[src/rtl/readout_ser_tx.sv]
// rtl/readout_ser_tx.sv - Per-flavour readout link transmitter: hit FIFO, token, delayed 27-bit serial frame.
module readout_ser_tx #(
  parameter int FIFO_DEPTH = 4,
  parameter int TX_DLY     = 4,
  parameter bit GRAY_TS    = 1'b1
) (
  input  logic                          clk_bx,
  input  logic                          rst_n,
  input  logic                          hit_valid,
  input  logic [5:0]                    hit_col,
  input  logic [8:0]                    hit_row,
  input  logic [5:0]                    hit_le,
  input  logic [5:0]                    hit_te,
  output logic                          hit_ready,
  input  logic                          freeze,
  input  logic                          read,
  output logic                          token,
  output logic                          data_out,
  output logic                          tx_busy,
  output logic [$clog2(FIFO_DEPTH):0]   fifo_level,
  output logic                          err_read_empty,
  output logic                          err_read_busy
);

  localparam int AW = $clog2(FIFO_DEPTH);
  localparam int DW = (TX_DLY > 2) ? $clog2(TX_DLY) : 1;
  localparam int FW = 27;

  typedef enum logic [1:0] {IDLE, WAIT, SHIFT} state_t;

  state_t          state;
  logic [FW-1:0]   mem [FIFO_DEPTH];
  logic [AW-1:0]   wr_ptr;
  logic [AW-1:0]   rd_ptr;
  logic [AW:0]     count;
  logic [AW:0]     level_nxt;
  logic            ready_en;
  logic            read_q;
  logic [FW-1:0]   shreg;
  logic [4:0]      bit_cnt;
  logic [DW-1:0]   dly_cnt;
  logic [5:0]      le_tx;
  logic [5:0]      te_tx;
  logic            full;
  logic            wr_en;
  logic            rd_edge;
  logic            start;
  logic            pop;

  // ready_en keeps hit_ready low while reset is asserted and on the edge that releases it
  assign full       = (count == (AW+1)'(FIFO_DEPTH));
  assign hit_ready  = ready_en & ~full & ~freeze;
  assign wr_en      = hit_valid & hit_ready;
  assign rd_edge    = read & ~read_q;
  assign tx_busy    = (state != IDLE);
  assign start      = rd_edge & ~tx_busy;
  assign pop        = start & (count != '0);
  assign level_nxt  = count + (AW+1)'(wr_en) - (AW+1)'(pop);
  assign fifo_level = count;
  assign le_tx      = GRAY_TS ? (hit_le ^ (hit_le >> 1)) : hit_le;
  assign te_tx      = GRAY_TS ? (hit_te ^ (hit_te >> 1)) : hit_te;

  // TX_DLY must be >= 2: the frame MSB is driven TX_DLY-1 edges after the load edge
  always_ff @(posedge clk_bx or negedge rst_n) begin
    if (!rst_n) begin
      for (int i = 0; i < FIFO_DEPTH; i++) mem[i] <= '0;
      wr_ptr         <= '0;
      rd_ptr         <= '0;
      count          <= '0;
      token          <= 1'b0;
      ready_en       <= 1'b0;
      read_q         <= 1'b0;
      state          <= IDLE;
      shreg          <= '0;
      bit_cnt        <= '0;
      dly_cnt        <= '0;
      data_out       <= 1'b0;
      err_read_empty <= 1'b0;
      err_read_busy  <= 1'b0;
    end else begin
      read_q   <= read;
      ready_en <= 1'b1;
      count    <= level_nxt;
      token    <= (level_nxt != '0);
      if (wr_en) begin
        mem[wr_ptr] <= {hit_col, hit_row, le_tx, te_tx};
        wr_ptr      <= wr_ptr + 1'b1;
      end
      if (pop) rd_ptr <= rd_ptr + 1'b1;
      if (rd_edge && tx_busy) err_read_busy <= 1'b1;

      case (state)
        IDLE: begin
          data_out <= 1'b0;
          if (start) begin
            shreg   <= pop ? mem[rd_ptr] : '0;
            dly_cnt <= '0;
            state   <= WAIT;
            if (!pop) err_read_empty <= 1'b1;
          end
        end
        WAIT: begin
          if (dly_cnt == DW'(TX_DLY - 2)) begin
            data_out <= shreg[FW-1];
            shreg    <= {shreg[FW-2:0], 1'b0};
            bit_cnt  <= '0;
            state    <= SHIFT;
          end else begin
            dly_cnt <= dly_cnt + 1'b1;
          end
        end
        SHIFT: begin
          if (bit_cnt == 5'd26) begin
            data_out <= 1'b0;
            state    <= IDLE;
          end else begin
            data_out <= shreg[FW-1];
            shreg    <= {shreg[FW-2:0], 1'b0};
            bit_cnt  <= bit_cnt + 1'b1;
          end
        end
        default: begin
          data_out <= 1'b0;
          state    <= IDLE;
        end
      endcase
    end
  end

endmodule

[config.mk]
export PLATFORM = ihp-sg13g2
export DESIGN_NAME = readout_ser_tx
export DESIGN_NICKNAME = d
export VERILOG_FILES = /design/src/rtl/readout_ser_tx.sv
export SDC_FILE = /design/constraint.sdc
export NUM_CORES = 1
export LEC_CHECK = 0
export BUFFER_PORTS_ARGS = -buffer_cell sg13g2_buf_2
export CORE_UTILIZATION = 36
export CTS_CLUSTER_DIAMETER = 120
export DETAILED_ROUTE_END_ITERATION = 7
export SYNTH_ARGS = -nofsm -noshare
export SYNTH_HDL_FRONTEND = slang
export SYNTH_SLANG_ARGS = --single-unit
[constraint.sdc]
create_clock -name clk_bx -period 1.2 [get_ports clk_bx]
set_input_delay 0 -clock clk_bx [delete_from_list [all_inputs] [get_ports clk_bx]]
set_output_delay 0 -clock clk_bx [all_outputs]
set_load 0.005 [all_outputs]
==> results.md, run 1 <==
* Max incr delay on CP at 0.21 ns
* Area of the multi-input gates at 0.004645 sq mm
* Largest net degree at the start of global routing at 17
* Synth Net Count at between 500 and 600
* Clock net sink count at 157
* CP endpoint kind: register
* Req. time, crit path at 1.46 ns
* RSZ-0062 raised after global routing: yes
* Seq cells post-synth at between 150 and 200
* Min-delay worst type: in2reg
* Port Buf Inserts at 40
* Critical path buffer and inverter count at 2
* GRT Total Usage at under 10%
* Clock Latency Late Sink at 0.38 ns
* Area share of the largest cell type after synthesis at 59.66%
* Synth unique cells at 32
* Non-Filler Instances at approximately 760
* Worst vdd ir at approximately 9600 uV
* Final worst-path cycle share at 95.16%
* Fill cells at 1912
* Gp weighted congestion at 0.4740
* Slew headroom at 88.80%
* Crit-path max FO at 5
* Util after Layout at 46.61%
* CTS tree: built
* Core ar. at 0.03494 sq mm
* Number of global-route vias before repair at 5271
* R2r worst-path depth at 7
* Pwr/cell area at 1333 mW/mm^2
* Via count at 5004
* Inserted Clock Buffers at 49
* Worst flop-to-flop path startpoint: ready_en
* Arr. time, crit path at around 1.4 ns
* Die area at 0.05029 sq mm
* Antenna violations before repair at 0
* Setup violators final at 0
* Worst Max-Slew Pin Slew at 0.2808 ns
* Clk buf depth at 3
* Die Y at 224.2 um
* Worst Skew at 0.01582 ns
* Startpoint types: register
* Top Ports at 41
* CTS root buffer: buf_8
* Top Family by Delay on Critical Path: simple AND/OR/NAND/NOR gates
* Fmax at 0.8758 GHz
* HP Start: read
* DP Wirelength at about 17 mm
* Total power at 21.71 mW
* Sequential share of the synthesized area at 59.66%
* Yosys top cell by area: dfrbpq_1
* Clock slew at reported path FFs at about 0.030 ns
* GR Overflow Total at 0
* Leak pwr at about 1300 nW
* Failing checks: max-fanout violations
* Ys flop type: dfrbpq_1
* Placed Area at 0.01377 sq mm
* DRC viols at 0
* WHS at 0.1005 ns
* Cells after Synth at 553
* Initial drt markers at 230
* Syn. warnings at 1
* Die Wd at 224.2 um
* MaxCap Viol Count at 0
* Share of cells above drive strength 1 at 21.14%
* Worst R2R End: fifo_level[2]
* Hold depth at 2
* First-pass GRT wire length at 35.86 mm
* CP cell instances: nand2b_1 > a21o_2 > inv_4 > buf_1 > nand4_1 > mux2_1 > nor2b_1
* CP Class: reg2reg
* Detail Route Antenna Nets at 0
* Drt pass-1 iters at 4
* Top cells by area, synth: dfrbpq_1 (60%), mux2_1 (10%), mux4_1 (8.0%)
* Fin crit period at 1.142 ns
* Finished Cell Area at 0.01628 sq mm
* Well Taps at 0
* FF/Latch Area at 0.007693 sq mm
* Slowest-stage cell, CP: nand4_1
* H-tree levels at 5
* Vias/cell at 6.610
* Hold Path End: read_q
* Total count of hold-check failures in the final report at 0
* Synth Area per Inst at 23.31 sq um
* Total Routed Length at between 20 and 25 mm
* Max-fanout violation count at 1
* Drt wl/cell at 30.03 um
* Area growth, synth to finish at 26.30%
* Mapped Area at 0.01289 sq mm
* Row cnt at 49
* Placed cells at 654
* Worst R2R Setup Slack at 0.06 ns
* ANT cells at 0
* Starting density of the core at 36.90%
* Outcome: finished with violations
* Nets at slightly below 800
* Fin. max-slew vios at 0
[layer usage]
metal   vias up  GRT usage (%)  wire (um)
Metal1     2544              -          -
Metal2     2366          15.06      12060
Metal3       94          9.787      10220
Metal4        0        0.08677        455
Metal5        -              0          0
[worst reg2reg max path, stage delays in order, from the launching register on]
cell and delay (ns):
dfrbpq_1 0.18, nand2b_1 0.06, a21o_2 0.18, inv_4 0.04, buf_1 0.09, nand4_1 0.21
mux2_1 0.19, nor2b_1 0.09
[layout by cell type (no fill, tap or decap), drive strengths merged, types with 2 or more instances in the layout]
| cell type | n |
|---|---|
| nor3 | 2 |
| xor2 | 2 |
| xnor2 | 15 |
| dlygate4sd3 | 34 |
| nand2b | 5 |
| a221oi | 2 |
| a21o | 2 |
| a21oi | 16 |
| mux4 | 27 |
| and2 | 2 |
| mux2 | 72 |
| o21ai | 64 |
| nor2b | 6 |
| nand3 | 4 |
| inv | 14 |
| or2 | 2 |
| dfrbpq | 157 |
| nor2 | 20 |
| a22oi | 29 |
| buf | 208 |
| nand3b | 2 |
| nand2 | 64 |
| nand4 | 4 |
[registers in the layout, summed over array words and instances (netlist names)]
name,cells
err_read_empty,1
token,1
shreg,27
read_q,1
err_read_busy,1
rd_ptr,2
wr_ptr,2
state,2
dly_cnt,2
data_out,1
ready_en,1
mem,108
bit_cnt,5
fifo_level,3
[through the flow]
step                      setup TNS (ns)  worst slack, ns
final                                  0          0.05814
after global routing             -0.9300         -0.06201
after CTS                      -0.005441        -0.004019
after detailed placement         -0.3724         -0.04944
after global placement                 0          0.01121
after floorplan                        0          0.06379
[Yosys cell counts, types with 2 or more instances]
master	count
a21o_1	2
nor2b_1	6
nand3_1	4
a21oi_1	15
buf_8	4
buf_4	19
buf_2	13
xnor2_1	15
a221oi_1	2
nand4_1	4
and2_1	2
mux4_1	27
inv_1	10
buf_1	5
or2_1	2
xor2_1	2
o21ai_1	64
dfrbpq_1	157
mux2_1	72
nor3_1	2
nor2_1	19
nand3b_1	2
a22oi_1	29
nand2b_1	5
nand2_1	64
[kinds of logic after synthesis]
family | after synthesis | synth area share, %
other cells | 1 | 0.05630
simple gates | 114 | 7.149
mux | 99 | 18.11
compound gates | 113 | 8.534
flops | 157 | 59.66
xor+xnor | 17 | 1.914
buf+inv | 52 | 4.574
[layout make-up]
type	instances	area share, %
clock inverter	3	0.1003
inverter	11	0.4123
tie	1	0.04457
clock buffer	49	9.237
multi-input combinational	343	28.52
timing repair buffer	193	14.44
sequential	157	47.24
[how the worst max path moves through the flow]
stage / from / to / slack [ns] / depth (start not counted)
2_1_floorplan: state[0] / fifo_level[0] / 0.06 / 9
3_3_place_gp: bit_cnt[1] / shreg[20] / 0.01 / 7
3_5_place_dp: bit_cnt[1] / shreg[13] / -0.05 / 7
4_1_cts: ready_en / mem[105] / -0.004 / 6
5_1_grt: ready_en / mem[98] / -0.06 / 6
6_report: ready_en / fifo_level[2] / 0.06 / 7
[power breakdown]
group / total (mW) / switching (mW) / internal, mW
Sequential: 11.1 / 0.847 / 10.3
Combinational: 4.89 / 2.08 / 2.81
Clock: 5.72 / 1.76 / 3.96
[timing repair]
item / in CTS / in global routing
setup endpoints to repair: 23 / 91
hold endpoints to repair: 116 / 6
setup buffers: 1 / 16
resized for setup: 4 / 44
hold buffers: 31 / 3
pin swaps: 3 / 8
No activity file was read; power rests on OpenSTA's default activity.
==> run 2: changes to the inputs <==
Settings changed: CORE_ASPECT_RATIO set to 0.7.
==> run 2 against run 1 <==
Against the previous run: the run ends with max-fanout violations, negative setup slack unresolved; sequential cell count is the same; setup slack lost 0.061 ns; non-clock buffer count grew 12; die area grew 0.42%; total power grew 0.51%; utilization grew 0.34 points; design area grew 0.80%; largest cell class unchanged.
==> results.md, run 2 (same netlist as run 1, synthesis figures left out) <==
* Pwr/cell area at 1329 mW/mm^2
* Startpoint types: register
* Largest net degree at the start of global routing at 17
* Slew headroom at about nine tenths
* Worst R2R End: mem[74]
* Setup violators final at 1
* Metal2 Wirelength at 12.34 mm
* Failing checks: max-fanout violations, negative setup slack
* Drt wl/cell at 29.84 um
* Max reg flops at 108
* Inserted Clock Buffers at around 50
* Top Ports at 41
* Clock slew at reported path FFs at 0.03 ns
* Min-delay worst type: in2reg
* CP Class: reg2reg
* CTS tree: built
* Finished Cell Area at 0.01641 sq mm
* Antenna violations before repair at 0
* Slowest-stage cell, CP: or4_1
* Starting density of the core at 36.88%
* Drt pass-1 iters at 4
* WP depth at 7
* DRC viols at 0
* Detail Route Antenna Nets at 0
* Die Wd at around 260 um
* Arr. time, crit path at around 1.5 ns
* Routed wl Metal3 at 10.10 mm
* Gp weighted congestion at approximately 0.46
* Final worst-path cycle share at 100.3%
* Die Y at between 150 and 200 um
* R2r worst-path depth at 7
* Placed cells at 659
* DR WL Metal4 at between 500 and 600 um
* GRT Total Usage at 6.001%
* GR Overflow Total at 0
* Non-Filler Instances at 769
* Reg with most FFs: mem
* Row cnt at 41
* Total power at between 20 and 25 mW
* Max incr delay on CP at 0.26 ns
* Placed Area at roughly 0.014 sq mm
* CP cell instances: nor2_1 > a21o_2 > or4_1 > buf_2 > buf_8 > buf_1 > mux2_1
* Fin crit period at around 1.2 ns
* CP endpoint kind: register
* Most common cell after layout, fill and taps aside: dfrbpq_1
* Critical path buffer and inverter count at 3
* Most frequent cells in the layout: dfrbpq_1 (157), buf_1 (74), mux2_1 (72), nand2_1 (64), o21ai_1 (64)
* MaxCap Viol Count at 0
* Top Registers: mem: 108 flops, shreg: 27 flops, bit_cnt: 5 flops
* Total Routed Length at approximately 23 mm
* Clock net sink count at ~160
* Worst Max-Slew Pin Slew at 0.2579 ns
* Well Taps at 0
* Worst vdd ir at approximately 12000 uV
* Clk buf depth at 3
* Max-fanout violation count at 1
* Outcome: finished with violations
* Clock Latency Late Sink at 0.38 ns
* Number of global-route vias before repair at about 5.2k
* Leak pwr at 1306 nW
* First-pass GRT wire length at 35.42 mm
* Share of cells above drive strength 1 at 20.03%
* Nets at 800
* Die area at between 0.05 and 0.06 sq mm
* Port Buf Inserts at 40
* CTS root buffer: buf_8
* WHS at 0.03363 ns
* H-tree levels at 5
* Core ar. at 0.03496 sq mm
* Worst setup path startpoint: fifo_level[0]
* Worst flop-to-flop path startpoint: fifo_level[0]
* Worst Setup Slack, final at -0.003134 ns
* Fin. max-slew vios at 0
* Top Family by Delay on Critical Path: simple AND/OR/NAND/NOR gates
* Worst setup path end: mem[74]
* Crit-path max FO at 8
* DP Wirelength at 16.39 mm
* RSZ-0062 raised after global routing: yes
* Initial drt markers at around 250
* Area growth, synth to finish at 27.32%
* Total count of hold-check failures in the final report at 0
* Vias/cell at 6.380
* Via count at 4906
* Worst Skew at roughly 0.018 ns
* Req. time, crit path at 1.46 ns
* ANT cells at 0
* Fmax at 0.8312 GHz
* Worst R2R Setup Slack at -0.003 ns
* Fin Setup TNS at -0.003134 ns
-- run 2: per-layer routing --
metal   track usage [%]  up-vias  part of all wire (%)
Metal3            9.564       92                    44
Metal5                0        -                     0
Metal2            14.94     2240                    54
Metal1                -     2574                     -
Metal4           0.1592        0                   2.2
-- run 2: final cells by class --
cell class	instances	area [sq um]
Clock buffer	49	1504
Fill cell	1907	18550
Clock inverter	3	16.33
Sequential cell	157	7691
Timing Repair Buffer	205	2509
Inverter	11	65.32
Tie cell	1	7.258
Multi-Input combinational cell	343	4621
-- run 2: worst min path at each step --
stage          slack (ns)  cells past startpoint        end   start
2_1_floorplan        0.03                      0     read_q    read
3_3_place_gp         0.10                      1     read_q    read
3_5_place_dp         0.10                      1     read_q    read
4_1_cts              0.01                      5  wr_ptr[0]  freeze
5_1_grt              0.04                      5  wr_ptr[0]  freeze
6_report             0.03                      5  wr_ptr[0]  freeze
-- run 2: power breakdown --
group | internal (mW) | switching (mW)
Combinational | 2.92 | 2.15
Sequential | 10.3 | 0.798
Clock | 3.96 | 1.74
-- run 2: timing repair --
action,in CTS,in global routing
setup buffers,2,24
gates cloned,0,0
hold endpoints to repair,119,0
endpoints found under the setup margin,44,97
hold buffers,34,0
pin swaps,4,8
resized for setup,6,47
-- run 2: tightest hold or removal path, delay by kind of cell --
kind / cells / cell delay [ns]
and+or+nand+nor: 2 / 0.13
AOI/OAI and AO/OA: 1 / 0.11
xor gates and xnor gates: 1 / 0.07
buffers and inverters: 1 / 0.05
-- run 2: per-stage QoR --
| stage | util, % | worst slack (ns) |
|---|---|---|
| 2_1_floorplan | - | 0.06379 |
| 3_3_place_gp | 39.47 | 0.03094 |
| 3_5_place_dp | 39.47 | -0.04329 |
| 4_1_cts | 45.51 | 0.003778 |
| 5_1_grt | 46.95 | -0.05032 |
| 6_report | 46.95 | -0.003134 |
==> run 3: changes to the inputs <==
Clock period 1.2 ns to 1.09 ns, I/O delays scaled along.
==> run 3 against run 2 <==
Against the previous run: the flow still finishes with violations (max-fanout violations, negative setup slack); routed wire length rose by 2.7%; register-to-register slack got worse by 0.05 ns; largest power group unchanged; global-route usage rose by 0.32 points; hold slack improved by 0.048 ns; utilization rose by 3.3 points; fmax rose by 5.6%; critical endpoint is now shreg[5]; sequential share of layout area fell by 3.1 points; sequential power rose by 11%.
==> results.md, run 3 (same netlist as run 1, synthesis figures left out) <==
* Routed wl Metal3 at 10.56 mm
* Arr. time, crit path at 1.37 ns
* Number of global-route vias before repair at approximately 5.5k
* Share of cells above drive strength 1 at between 20 and 30%
* Area of the multi-input gates at 0.004757 sq mm
* Slew headroom at 89.81%
* Total power at roughly 25 mW
* Reg with most FFs: mem
* Die Wd at ~260 um
* Finished Cell Area at 0.01758 sq mm
* Well Taps at 0
* Total count of hold-check failures in the final report at 0
* Worst Setup Slack, final at -0.04929 ns
* CP most frequent cell: o21ai_1
* Port Buf Inserts at 40
* Req. time, crit path at 1.32 ns
* Slowest-stage cell, CP: dfrbpq_2
* Non-Filler Instances at just under 800
* Placed cells at 669
* Antenna violations before repair at 0
* Min-delay worst type: in2reg
* Util after Layout at between 50 and 60%
* Top Registers: mem: 108 flops, shreg: 27 flops, bit_cnt: 5 flops
* Area growth, synth to finish at 36.36%
* HP Start: freeze
* RSZ-0062 raised after global routing: yes
* Worst Max-Slew Pin Slew at ~0.26 ns
* Gr busiest metal: Metal2
* Placed Area at approximately 0.014 sq mm
* CP Class: reg2reg
* Hold depth at 6
* Drt pass-1 iters at 4
* DP Wirelength at 16.70 mm
* GR Overflow Total at 0
* Grt Metal3 use at 10.44%
* Crit-path max FO at 8
* Fill cells at 1826
* Clock Latency Late Sink at ~0.37 ns
* Vias/cell at 6.496
* DRC viols at 0
* GRT Total Usage at 6.324%
* Final worst-path cycle share at 104.5%
* Core ar. at 0.03496 sq mm
* Setup violators final at 43
* CTS root buffer: buf_8
* Worst vdd ir at roughly 18000 uV
* Top Family by Delay on Critical Path: compound AO/OA/AOI/OAI gates
* Clk buf depth at 3
* Drt wl/cell at 30.37 um
* Fin Setup TNS at -0.4259 ns
* Top Ports at between 40 and 50
* Die area at between 0.05 and 0.06 sq mm
* CP cell instances: nand3b_1 > o21ai_1 > a22oi_1 > buf_8 > buf_16 > buf_1 > o21ai_1
* Row cnt at 41
* Total Routed Length at 23.57 mm
* First-pass GRT wire length at about 37 mm
* Fin crit period at 1.139 ns
* Max reg flops at 108
* Worst flop-to-flop path startpoint: dly_cnt[1]
* Starting density of the core at 36.88%
* Failing checks: max-fanout violations, negative setup slack
* Clock net sink count at approximately 160
* Max-fanout violation count at 1
* DR WL Metal4 at 365 um
* Die Y at a little under 200 um
* Clock slew at reported path FFs at 0.03 ns
* R2r worst-path depth at 7
* Detail Route Antenna Nets at 0
* Hold Path End: wr_ptr[0]
* Via count at 5041
* Max incr delay on CP at 0.20 ns
* Fmax at 0.8777 GHz
* Gp weighted congestion at approximately 0.48
* Worst Skew at 0.01032 ns
* Worst R2R Setup Slack at -0.05 ns
* Outcome: finished with violations
* Metal2 Wirelength at 12.65 mm
* CTS tree: built
* Startpoint types: register
* MaxCap Viol Count at 0
* Most common cell after layout, fill and taps aside: dfrbpq_1
* H-tree levels at 5
* Initial drt markers at around 240
* FF/Latch Area at 0.007697 sq mm
* Metal2 usage at between 10% and 20%
* Nets at 806
* Largest net degree at the start of global routing at 17
* Leak pwr at 1266 nW
* Inserted Clock Buffers at 49
* ANT cells at 0
* Metal4 usage at 0%
* Pwr/cell area at about 1400 mW/mm^2
* Worst R2R End: shreg[5]
* Critical path buffer and inverter count at 3
* Most frequent cells in the layout: dfrbpq_1 (154), mux2_1 (72), o21ai_1 (64), buf_8 (63), buf_2 (57)
* Fin. max-slew vios at 0
* CP endpoint kind: register
==> run 3: routing by layer <==
layer	up-vias	part of all wire (%)
Metal4	0	1.5
Metal1	2593	-
Metal2	2363	54
Metal5	-	0
Metal3	85	45
==> run 3: layout make-up <==
| cell class | count | share of cell area, % |
|---|---|---|
| tie | 1 | 0.04128 |
| clock inverter | 3 | 0.09288 |
| timing repair buffer | 211 | 20.06 |
| sequential | 157 | 43.78 |
| clock buffer | 50 | 8.597 |
| multi-input combinational | 343 | 27.06 |
| inverter | 11 | 0.3715 |
==> run 3: worst max-delay path by stage <==
stage,startpoint,endpoint,slack (ns),depth (start not counted)
after floorplan,state[0],fifo_level[0],-0.05,9
after global placement,ready_en,mem[17],-0.03,7
after detailed placement,fifo_level[1],mem[2],-0.05,7
after CTS,ready_en,mem[102],-0.06,6
after global routing,dly_cnt[1],shreg[5],-0.13,7
final,dly_cnt[1],shreg[5],-0.05,7
==> run 3: tightest hold or removal path, delay by kind of cell <==
family | cells | cell delay [ns]
xor gates and xnor gates | 1 | 0.06
AOI/OAI and AO/OA | 1 | 0.10
and+or+nand+nor | 2 | 0.11
buffers and inverters | 2 | 0.14
==> run 3: power by group <==
group	internal, mW	switching, mW
combinational	4.02	2.54
clock	4.37	1.94
sequential	11.3	0.951
total	19.7	5.44
==> run 3: repair_timing <==
| action | CTS | global route |
|---|---|---|
| hold endpoints to repair | 114 | 5 |
| pin swaps | 9 | 15 |
| resized for setup | 46 | 81 |
| hold buffers | 32 | 2 |
| setup buffers | 12 | 8 |
| endpoints found under the setup margin | 99 | 134 |
==> run 3: metrics by stage <==
stage / hold WS (ns) / setup WS, ns
6_report: 0.08140 / -0.04929
2_1_floorplan: 0.03223 / -0.04615
5_1_grt: 0.06146 / -0.1300
4_1_cts: -0.1646 / -0.05723
3_5_place_dp: 0.1018 / -0.05031
3_3_place_gp: 0.09996 / -0.02573
